--- config.mk ---
export PLATFORM = ihp-sg13g2
export DESIGN_NAME = systolic_ctrl
export DESIGN_NICKNAME = d
export VERILOG_FILES = /design/src/rtl/tpu_pkg.sv /design/src/rtl/systolic_ctrl_skew.sv /design/src/rtl/systolic_ctrl.sv
export SDC_FILE = /design/constraint.sdc
export NUM_CORES = 1
export LEC_CHECK = 0
export BUFFER_PORTS_ARGS = -buffer_cell sg13g2_buf_2
export CORE_MARGIN = 35
export CORE_UTILIZATION = 51
export CTS_BUF_LIST = sg13g2_buf_4 sg13g2_buf_8
export DETAILED_ROUTE_END_ITERATION = 10
export PLACE_DENSITY_LB_ADDON = 0.08
export SLEW_MARGIN = 20
export SYNTH_ARGS = -nofsm -noshare
export SYNTH_HDL_FRONTEND = slang
export SYNTH_SLANG_ARGS = --single-unit
--- constraint.sdc ---
create_clock -name clk -period 2 [get_ports clk]
set_input_delay 0.3 -clock clk [delete_from_list [all_inputs] [get_ports clk]]
set_output_delay 0.3 -clock clk [all_outputs]
set_load 0.05 [all_outputs]
--- src/rtl/tpu_pkg.sv ---
// Shared constants and types for the 4x4 output-stationary systolic array and its sequencer.
package tpu_pkg;

  localparam int unsigned N            = 4;
  localparam int unsigned DATA_SIZE    = 8;
  localparam int unsigned ACC_W        = 2 * DATA_SIZE;
  localparam int unsigned DRAIN_CYCLES = 2 * N + 1;

  typedef enum logic [1:0] {
    IDLE,
    FEED,
    DRAIN,
    WRITE
  } ctrl_state_t;

endpackage

--- src/rtl/systolic_ctrl_skew.sv ---
// One lane of the diagonal input skew: a DEPTH-stage register delay line with synchronous clear.
module skew_line #(
  parameter int unsigned DEPTH = 1,
  parameter int unsigned WIDTH = 8
) (
  input  logic             clk,
  input  logic             clr_i,
  input  logic [WIDTH-1:0] d_i,
  output logic [WIDTH-1:0] q_o
);

  logic [DEPTH-1:0][WIDTH-1:0] pipe_q;

  // NOTE: every stage is cleared, not just the head, so a reset mid-tile cannot leak stale operands into the array.
  always_ff @(posedge clk) begin
    if (clr_i) pipe_q[0] <= '0;
    else       pipe_q[0] <= d_i;
  end

  for (genvar s = 1; s < DEPTH; s++) begin : g_stage
    always_ff @(posedge clk) begin
      if (clr_i) pipe_q[s] <= '0;
      else       pipe_q[s] <= pipe_q[s-1];
    end
  end

  assign q_o = pipe_q[DEPTH-1];

endmodule

--- src/rtl/systolic_ctrl.sv ---
// Tile sequencer: reads K operand columns/rows, skews them into the array, drains the
// wavefront, then returns the 16 accumulators as four row beats on a valid/ready port.
module systolic_ctrl
  import tpu_pkg::*;
#(
  parameter int unsigned ADDR_W = 8
) (
  input  logic                   clk,
  input  logic                   rst,
  input  logic                   start,
  input  logic [ADDR_W:0]        k_len,
  output logic                   busy,
  output logic                   done,
  output logic                   op_ren,
  output logic [ADDR_W-1:0]      op_addr,
  input  logic [N*DATA_SIZE-1:0] a_rdata,
  input  logic [N*DATA_SIZE-1:0] b_rdata,
  output logic                   arr_clr,
  output logic [N*DATA_SIZE-1:0] arr_a,
  output logic [N*DATA_SIZE-1:0] arr_b,
  input  logic [N*N*ACC_W-1:0]   arr_c,
  output logic                   out_valid,
  input  logic                   out_ready,
  output logic [1:0]             out_row,
  output logic [N*ACC_W-1:0]     out_data
);

  localparam logic [ADDR_W:0] K_MAX      = {1'b1, {ADDR_W{1'b0}}};
  localparam logic [ADDR_W:0] DRAIN_LAST = (ADDR_W + 1)'(DRAIN_CYCLES - 1);

  ctrl_state_t                 state_q, state_d;
  logic [ADDR_W:0]             k_q, k_d, cnt_q, cnt_d, k_eff;
  logic [1:0]                  row_q, row_d;
  logic                        zero_q, zero_d, rd_valid_q;
  logic                        busy_d, done_d, op_ren_d, arr_clr_d, out_valid_d;
  logic [ADDR_W-1:0]           op_addr_d;
  logic [1:0]                  out_row_d;
  logic [N*ACC_W-1:0]          out_data_d;
  logic [N-1:0][N*ACC_W-1:0]   arr_rows;
  logic [N-1:0][DATA_SIZE-1:0] a_lane_in, b_lane_in, a_lane_out, b_lane_out;

  assign k_eff     = (k_len > K_MAX) ? K_MAX : k_len;
  assign arr_rows  = arr_c;
  // SRAM data lines are don't-care outside a read, so gate them to keep idle lanes at zero.
  assign a_lane_in = rd_valid_q ? a_rdata : '0;
  assign b_lane_in = rd_valid_q ? b_rdata : '0;
  assign arr_a     = a_lane_out;
  assign arr_b     = b_lane_out;

  for (genvar i = 0; i < N; i++) begin : g_lane
    skew_line #(.DEPTH(i + 1), .WIDTH(DATA_SIZE)) u_skew_a (
      .clk(clk), .clr_i(rst), .d_i(a_lane_in[i]), .q_o(a_lane_out[i])
    );
    skew_line #(.DEPTH(i + 1), .WIDTH(DATA_SIZE)) u_skew_b (
      .clk(clk), .clr_i(rst), .d_i(b_lane_in[i]), .q_o(b_lane_out[i])
    );
  end

  // NOTE: every variable gets a default before the case so no path can infer a latch.
  always_comb begin
    state_d = state_q;
    k_d     = k_q;
    cnt_d   = cnt_q;
    row_d   = row_q;
    zero_d  = zero_q;
    done_d  = 1'b0;
    unique case (state_q)
      IDLE: if (start) begin
        k_d     = k_eff;
        cnt_d   = '0;
        row_d   = '0;
        zero_d  = (k_eff == '0);
        state_d = (k_eff == '0) ? WRITE : FEED;
      end
      FEED: if (cnt_q == k_q - 1'b1) begin
        state_d = DRAIN;
        cnt_d   = '0;
      end else begin
        cnt_d = cnt_q + 1'b1;
      end
      DRAIN: if (cnt_q == DRAIN_LAST) begin
        state_d = WRITE;
        row_d   = '0;
      end else begin
        cnt_d = cnt_q + 1'b1;
      end
      WRITE: if (out_valid && out_ready) begin
        if (row_q == 2'd3) begin
          state_d = IDLE;
          done_d  = 1'b1;
        end else begin
          row_d = row_q + 2'd1;
        end
      end
      default: state_d = IDLE;
    endcase

    // Outputs are decoded from the next state so they leave the block registered.
    busy_d      = (state_d != IDLE);
    op_ren_d    = (state_d == FEED);
    op_addr_d   = (state_d == FEED) ? cnt_d[ADDR_W-1:0] : '0;
    arr_clr_d   = (state_d == IDLE);
    out_valid_d = (state_d == WRITE);
    out_row_d   = (state_d == WRITE) ? row_d : '0;
    out_data_d  = (state_d == WRITE && !zero_d) ? arr_rows[row_d] : '0;
  end

  always_ff @(posedge clk) begin
    if (rst) begin
      state_q    <= IDLE;
      k_q        <= '0;
      cnt_q      <= '0;
      row_q      <= '0;
      zero_q     <= 1'b0;
      rd_valid_q <= 1'b0;
      busy       <= 1'b0;
      done       <= 1'b0;
      op_ren     <= 1'b0;
      op_addr    <= '0;
      arr_clr    <= 1'b1;
      out_valid  <= 1'b0;
      out_row    <= '0;
      out_data   <= '0;
    end else begin
      state_q    <= state_d;
      k_q        <= k_d;
      cnt_q      <= cnt_d;
      row_q      <= row_d;
      zero_q     <= zero_d;
      rd_valid_q <= op_ren;
      busy       <= busy_d;
      done       <= done_d;
      op_ren     <= op_ren_d;
      op_addr    <= op_addr_d;
      arr_clr    <= arr_clr_d;
      out_valid  <= out_valid_d;
      out_row    <= out_row_d;
      out_data   <= out_data_d;
    end
  end

endmodule

Word level (Yosys, flattened, before mapping):

Cells that the tools add are included.

* output and inout port bits: 143
* register bits after elaboration: 263
* bits of input ports: 333
* logic and storage cells: 93

* add/sub/neg operators: 3
* bitwise gates (word level): 6
* $lt $le $gt $ge: 2
* equality and inequality tests: 10
* reductions and logical operators: 15
* muxes and demuxes: 22

Operators by type and width (number)
* $bmux W64 S2: 1
* $mux W64: 1
* $mux W9: 4
* $pmux W9 S3: 1
* $mux W2: 10
* $add A9 B1 Y9 const B: 1
* $eq A9 B4 Y1 const B: 1
* $eq A9 B9 Y1: 1
* $gt A9 B9 Y1 const B: 1
* $logic_not A9 Y1: 1
* $sub A9 B1 Y9 const B: 1
* $eq A2 B2 Y1 const B: 4
* $pmux W2 S4: 1
* $reduce_or A2 Y1: 4
* $not A1 Y1: 6
* $pmux W2 S3: 1
* $eq A2 B1 Y1 const B: 2
* $logic_not A2 Y1: 2
* $ne A2 B2 Y1 const B: 2
* $lt A2 B3 Y1 const B: 1
* $mux W1: 3
* $reduce_and A3 Y1: 1
* $reduce_bool A3 Y1: 1
* $reduce_or A3 Y1: 1
* other kinds (5): 6

Longest topological paths before layout:

Gate-level depths: netlist of the first run.

* depth in word-level cells: 10
* gate-level depth with buffers: 11
* depth with buffers taken out: 9

By module:

A second synthesis of the first run with hierarchy kept.

* cell total of the unflattened synthesis: 1228
* area, all modules: 24289.1 sq um

By module, submodules not included
* systolic_ctrl: area each 13431.7 sq um, instances 1, seq. area each 5045.8 sq um, cells each 836
* skew_line at g_lane[3].u_skew_a ...: area each 2213.6 sq um, instances 2, seq. area each 1567.6 sq um, cells each 77
* skew_line at g_lane[2].u_skew_a ...: area each 1667.4 sq um, instances 2, seq. area each 1175.7 sq um, cells each 60
* skew_line at g_lane[1].u_skew_a ...: area each 1075.9 sq um, instances 2, seq. area each 783.8 sq um, cells each 42
* skew_line at g_lane[0].u_skew_a ...: area each 471.7 sq um, instances 2, seq. area each 391.9 sq um, cells each 17

Worst setup path after synthesis of the first run:

No wires, ideal clock.

* path kind: register -> register
* start point: register cnt_q[6]
* end point: register out_data[0]
* arrival time: 1.423 ns
* stages on the path, launching flop included: 10
* setup time: 0.117 ns
* clock period less this slack: 1.539 ns
* slack: 0.461 ns
* path buffers: 3
* required time: 1.883 ns
* cell sequence: dfrbpq_1 -> buf_2 -> nor3_1 -> and4_1 -> nand2_1 -> nand3_1 -> buf_2 -> buf_1 -> mux4_1 -> and2_1

* longest elaborated chain between the ends: 7
* elaborated cells between the ends (all ways): 13
* classes of those cells: eq/ne (3); mux (7); bitwise (1); reduce/logical (2)

Ends and longest elaborated chain
* from (decl): line systolic_ctrl.sv:32 `logic [ADDR_W:0] k_q, k_d, cnt_q, cnt_d, k_eff;`
* from (signal assigned): line systolic_ctrl.sv:127 `cnt_q <= cnt_d;`
* $eq A9 B4 Y1 or $eq A9 B9 Y1 (tied branches): line systolic_ctrl.sv:81, systolic_ctrl.sv:75
* $mux W2, on equally long branches: line systolic_ctrl.sv:81, systolic_ctrl.sv:75
* $pmux W2 S4: line systolic_ctrl.sv:67 `unique case (state_q)`
* $eq A2 B2 Y1: line systolic_ctrl.sv:105 `out_data_d = (state_d == WRITE && !zero_d) ? arr_rows[row_d] : '0;`
* $logic_and A1 B1 Y1: line systolic_ctrl.sv:105
* $not A1 Y1 (no source line)
* $reduce_or A2 Y1 (no source line)
* to (signal assigned): line systolic_ctrl.sv:138 `out_data <= out_data_d;`
* to (decl): line systolic_ctrl.sv:25 `output logic [N*ACC_W-1:0] out_data`

Parallel ways exist; a longest one is shown, timed or not. The select of a mux whose other input is x is not followed.
A chain may end at the register's enable or synchronous reset.

Worst setup path in the final report of the first run:

* start point: register cnt_q[2]
* end point: register out_data[29]

Same word-level chain as after synthesis.

==> run metrics, run 1 <==
Buffers on Ports 475; initial antenna violation count 0; fin crit share 0.939; max-fanout violation count 0; fmax roughly 530 MHz; drt pass-1 iters 4; Post-Syn Area 20400 um^2; nets@finish 1940; GRT Residual Overflow 0; Area contributors post-synth dfrbpq_1 (63%), mux4_1 (12%), and2_1 (5.7%), nor2b_1 (4.6%), buf_1 (3.1%); clock root buffer buf_8; Sink Count between 200 and 300; FF+latch count, synth approximately 260; die width 270 um; htree depth 3; Final TNS setup 0 ns; sw power 1.55 mW; pre-CTS WS 0.133 ns; via count roughly 8000; WL Metal3 26.0 mm; Post-Layout Cell Count about 1600; WL/cell 35.3 um; Area Growth Syn to Fin 33.8%; commonest non-fill, non-tap cell in the layout buf_2; post-synthesis sequential area ratio 0.631; max_cap viols 0; Clock Skew 0.0104 ns; RR Endpoint out_data[29]$_SDFF_PP0_; Final Core Density 0.697; Metal4 WL ~1.9 mm; worst-skew pair later-pin latency 0.28 ns; post-CTS setup buffers 0; drt total wl 57.0 mm; status complete, no violations; Int Pwr slightly above 9 mW; vias per cell roughly 5; Clk pwr share 0.282; final setup vio count 0; slew at the pin closest to its max-slew limit 0.414 ns; leakage 924 nW; fin. max-slew vios 0; Fin. Hold Viols 0; Core Region around 39000 um^2; GRT Total Usage 0.0985; tap cells 0; DRC violations left 0; Logic pwr share 0.052; post-synthesis cell type count 34; r2r setup slk 0.12 ns; Seq pwr share 0.666; fillers 1795; clock tree buffer depth 3; Crit. End Element flip-flop; TritonCTS clock tree built; hold crit path type in -> reg; Post-DP HPWL 50.0 mm; worst hold slack between 0.15 and 0.2 ns; # IOs ~480; first-pass GRT wire length 76.6 mm; Die H 270 um; CP endpoint out_data[29]$_SDFF_PP0_; Rows 52; Clock transition at path regs 0.03 ns; Die ar. 73000 um^2; share of the synthesized area in the top cell type 0.631; RSZ-0062 raised after global routing false; GPL Wtd Cong 0.685; Crit path arrival time 2.03 ns; Critical Path Start cnt_q[2]$_SDFF_PP0_; setup ws final roughly 0.12 ns; DRT antenna net count 0; CP required 2.16 ns; vias in the first global route between 8000 and 9000; most frequent cells in the layout buf_2 (485), dfrbpq_1 (263), tiehi (263), and2_1 (128), nor2b_1 (104); worst reg2reg startpoint cnt_q[2]$_SDFF_PP0_; Synthesis Warnings 1; Mean Syn Cell Area 23.7 um^2; PD cells 396 nW/um^2; Synth Instances 862; slew margin rel. 0.835; Worst Reg2Reg Path Length in Cells 9; Antenna diodes 0; largest net degree at the start of global routing 9; clock buffer count from CTS 42; switch share 0.143; initial core utilization 0.520; Crit Path Class reg -> reg; Placed Cells roughly 1600; Startpoint Class flip-flop; routed length on Metal2 around 30 mm; post-route minimum period 1.88 ns; First DRT Iteration DRCs 346; CP max FO 8; maximum VDD drop 12400 uV; top cell type by total area after synthesis dfrbpq_1; share of layout cells above drive strength 1 0.342
-- worst min-delay path by stage --
stage,start,endpoint,depth (start not counted)
finish,b_rdata[6],g_lane[0].u_skew_b.q_o[6]$_SDFF_PP0_,2
CTS,a_rdata[3],g_lane[0].u_skew_a.q_o[3]$_SDFF_PP0_,2
global placement,g_lane[3].u_skew_b.pipe_q[15]$_SDFF_PP0_,g_lane[3].u_skew_b.pipe_q[23]$_SDFF_PP0_,1
detailed placement,g_lane[2].u_skew_b.pipe_q[15]$_SDFF_PP0_,g_lane[2].u_skew_b.q_o[7]$_SDFF_PP0_,1
global route,a_rdata[21],g_lane[2].u_skew_a.pipe_q[5]$_SDFF_PP0_,2
floorplan,g_lane[1].u_skew_a.pipe_q[0]$_SDFF_PP0_,g_lane[1].u_skew_a.q_o[0]$_SDFF_PP0_,1
-- cell type report --
class	instances	area, um^2	share of cell area
Inverter	16	87.1	0.00319
Clock inverter	1	5.44	0.000199
Timing Repair Buffer	550	4970	0.182
Multi-Input combinational cell	471	6330	0.232
Clock buffer	49	1160	0.0423
Tie cell	263	1910	0.0698
Sequential cell	263	12900	0.471
-- sequential cells by signal (all words and copies together) (netlist names) --
register and count:
cnt_q 9, out_row 2, g_lane.u_skew_b.q_o 32, arr_clr 1, state_q 2, g_lane.u_skew_a.q_o 32
out_data 64, g_lane.u_skew_b.pipe_q 48, k_q 9, row_q 2, zero_q 1, g_lane.u_skew_a.pipe_q 48
done 1, op_addr 8, out_valid 1, op_ren 1, rd_valid_q 1, busy 1
-- critical path, cell delays in order, from the launching register on --
cell and delay (ns):
dfrbpq_1 0.28, nor2b_1 0.20, nor3_1 0.07, a221oi_1 0.29, nor4_1 0.11, a21o_2 0.18
nor3_2 0.11, buf_2 0.17, buf_1 0.22, and2_1 0.14
-- metal layers --
layer | track usage | up-vias | share of wire
Metal4 | 0.00877 | 0 | 0.033
Metal3 | 0.165 | 145 | 0.46
Metal5 | 0 | - | 0
Metal2 | 0.226 | 3519 | 0.51
Metal1 | - | 4368 | -
-- power groups by stage --
stage	Combinational [mW]	Sequential (mW)	Clock, mW
detailed placement	0.553	7.28	0
floorplan	0.248	7.30	0
global placement	0.544	7.28	0
finish	0.562	7.21	3.06
CTS	0.554	7.21	3.12
global route	0.610	7.21	3.30
-- Yosys cell counts, drive strengths merged --
cell	n
a21o	4
nor2	34
tiehi	1
nand3	7
inv	16
and3	3
xnor2	12
xor2	3
mux2	3
o21ai	14
nand3b	10
dfrbpq	263
nor3	13
a22oi	3
nand2	23
a21oi	20
nand4	4
nor4	6
mux4	64
and2	128
nor2b	104
buf	111
and4	3
a221oi	7
nand2b	6
-- cell families after synthesis --
family | after synthesis | share of synthesized area
flops | 263 | 0.631
buf+inv | 127 | 0.0592
simple gates | 341 | 0.152
other cells | 1 | 0.000355
mux | 67 | 0.122
xor+xnor | 15 | 0.0107
compound gates | 48 | 0.0250
-- repair_timing --
action,4_1_cts,5_1_grt
resized for setup,0,1
endpoints found under the setup margin,0,7
hold endpoints to repair,0,0
hold buffers,0,0
-- stage by stage --
step                      instance area [um^2]  total power [mW]
after floorplan                          22300              7.55
after global placement                   26200              7.83
after detailed placement                 26200              7.84
after CTS                                27300              10.9
after global routing                     27300              11.1
final                                    27300              10.8
No activity file was read; power rests on OpenSTA's default activity.
==> inputs of run 2 (changes only) <==
--- a/config.mk
+++ b/config.mk
@@ -10,7 +10,7 @@
 export CORE_UTILIZATION = 51
 export CTS_BUF_LIST = sg13g2_buf_4 sg13g2_buf_8
 export DETAILED_ROUTE_END_ITERATION = 10
-export PLACE_DENSITY_LB_ADDON = 0.08
+export PLACE_DENSITY = 0.84
 export SLEW_MARGIN = 20
 export SYNTH_ARGS = -nofsm -noshare
 export SYNTH_HDL_FRONTEND = slang
==> run 2 against run 1 <==
Final cell count increased by 0.31%. Clock power about the same. Clock-buffer cell count unchanged. Combinational power increased by 1%. Critical path depth unchanged. Via count increased by 3.2%. Die area unchanged. Flip-flop and latch count unchanged.
==> run metrics, run 2 (synthesis results as in run 1) <==
initial core utilization 0.520 (unchanged); commonest non-fill, non-tap cell in the layout buf_2; worst hold slack 0.167 ns (+0.00631 ns); Final Instance Area 27400 um^2 (+0.12%); hold crit path type in -> reg; min-delay src a_rdata[15]; Area Growth Syn to Fin 34.0%; biggest regs out_data x64, g_lane.u_skew_a.pipe_q x48, g_lane.u_skew_b.pipe_q x48; worst-skew pair later-pin latency 0.28 ns (about the same); First DRT Iteration DRCs 526 (+52%); fin. max-slew vios 0 (unchanged); Post-Layout Cell Count 1618 (+0.31%); CP cell instances nor2b_1 > nor3_1 > a221oi_1 > nor4_1 > a21o_2 > nor3_2 > buf_2 > buf_1 > and2_1; # IOs 476 (unchanged); Crit path largest cell delay 0.28 ns (about the same); maximum VDD drop 8180 uV (-34%); DRT antenna net count 0 (unchanged); Crit path arrival time 2.01 ns (-0.02 ns); worst reg2reg startpoint cnt_q[2]$_SDFF_PP0_; max_cap viols 0 (unchanged); Buffers on Ports 475 (unchanged); Core Region 39200 um^2 (unchanged); fmax 538 MHz (+1.1%); post-route minimum period 1.86 ns (-0.0200 ns); post-cts resize count 0 (unchanged); TritonCTS clock tree built; largest reg by FF count out_data; Fin. Hold Viols 0 (unchanged); nets@finish 1945 (+0.26%); cts hold-fix bufs 0 (unchanged); largest net degree at the start of global routing 9 (unchanged); Crit Path Class reg -> reg; Sink Count 263 (unchanged); vias per cell 5.12 (+2.9%); Startpoint Class flip-flop; worst hold stages 2 (unchanged); first-pass GRT wire length 81.5 mm (+6.4%); slew margin rel. 0.862 (+0.0269); CP required 2.16 ns (about the same); Die H 270 um (unchanged); Post-DP HPWL 52.9 mm (+5.9%); WL/cell 37.6 um (+6.4%); Antenna diodes 0 (unchanged); GRT Residual Overflow 0 (unchanged); share of layout cells above drive strength 1 0.340 (-0.00167); RR Endpoint out_data[34]$_SDFF_PP0_; vias in the first global route 8859 (+3.0%); Placed Cells 1566 (+0.19%); area post-placement 26200 um^2 (about the same); Max stage delay cell, worst path a221oi_1; leakage 932 nW (+0.83%); Final Core Density 0.697 (+0.000833); GPL Wtd Cong 0.743 (+8.5%); drt total wl 60.9 mm (+6.7%); clock tree buffer depth 3 (unchanged); die width 270 um (unchanged); Crit. End Element flip-flop; CP max FO 8 (unchanged); slew at the pin closest to its max-slew limit 0.347 ns (-0.0675 ns); register area 12900 um^2 (unchanged); Worst Reg2Reg Path Length in Cells 9 (unchanged); max reg flops 64 (unchanged); r2r setup slk 0.14 ns (+0.02 ns); Rows 52 (unchanged); max-fanout violation count 0 (unchanged); most frequent cells in the layout buf_2 (485), dfrbpq_1 (263), tiehi (263), and2_1 (128), nor2b_1 (104); Clock transition at path regs 0.03 ns (about the same); Die ar. 73000 um^2 (unchanged); PD cells 397 nW/um^2 (about the same); fin crit share 0.929 (-0.00998); tap cells 0 (unchanged); fillers 1743 (-2.9%); final setup vio count 0 (unchanged); initial antenna violation count 0 (unchanged); htree depth 3 (unchanged); via count 8291 (+3.2%); Clock Skew 0.0102 ns (-0.000170 ns); clock root buffer buf_8; clock buffer count from CTS 42 (unchanged); drt pass-1 iters 4 (unchanged); RSZ-0062 raised after global routing false; hold-critical path endpoint g_lane[1].u_skew_a.pipe_q[7]$_SDFF_PP0_; DRC violations left 0 (unchanged); status complete, no violations; Multi-input gate area 6330 um^2 (about the same); Final TNS setup 0 ns (unchanged); post-CTS setup buffers 0 (unchanged); GRT Total Usage 0.106 (+0.00722)
## run 2: changes by cell type in the layout (fill, tap and decap cells not counted)
cell,previous run,this run
nand2_1,21,22
nand2_2,2,1
buf_1,57,62
## run 2: critical path, delay by kind of cell, from the launching register on
family | cells | cell delay [ns]
compound gates | 2 | 0.46
simple gates | 5 | 0.67
buf+inv | 2 | 0.34
flops | 1 | 0.27
## run 2: worst max path at each step
stage	start	endpoint	slack, ns	cells after the start
final	cnt_q[2]$_SDFF_PP0_	out_data[34]$_SDFF_PP0_	0.14	9
after CTS	k_q[1]$_SDFFE_PP0P_	out_data[0]$_SDFF_PP0_	0.11	9
after floorplan	cnt_q[6]$_SDFF_PP0_	out_data[0]$_SDFF_PP0_	0.46	9
after global placement	k_q[1]$_SDFFE_PP0P_	out_data[62]$_SDFF_PP0_	0.21	9
after global routing	cnt_q[2]$_SDFF_PP0_	out_data[0]$_SDFF_PP0_	0.01	9
after detailed placement	k_q[1]$_SDFFE_PP0P_	out_data[0]$_SDFF_PP0_	0.13	9
## run 2: final cells by class
type                       instances  area share
timing repair buffer             555       0.183
clock buffer                      49      0.0422
multi-input combinational        471       0.231
inverter                          16     0.00318
sequential                       263       0.471
clock inverter                     1    0.000199
tie                              263      0.0697
## run 2: report_power, final
part / switching (mW) / total, mW / internal [mW]
clock: 1.27 / 3.08 / 1.80
combinational: 0.278 / 0.568 / 0.290
sequential: 0.0170 / 7.21 / 7.19
## run 2: per-layer routing
layer | GRT usage | part of all wire | vias up | wire [um]
Metal3 | 0.173 | 0.45 | 243 | 27100
Metal5 | 0.00259 | 0.0091 | - | 553
Metal1 | - | - | 4373 | -
Metal2 | 0.245 | 0.50 | 3657 | 30600
Metal4 | 0.0102 | 0.043 | 18 | 2590
## run 2: through the flow
step / setup slack [ns] / total power, mW
2_1_floorplan: 0.461 / 7.55
3_3_place_gp: 0.209 / 7.81
3_5_place_dp: 0.128 / 7.83
4_1_cts: 0.114 / 10.9
5_1_grt: 0.0125 / 11.1
6_report: 0.143 / 10.9
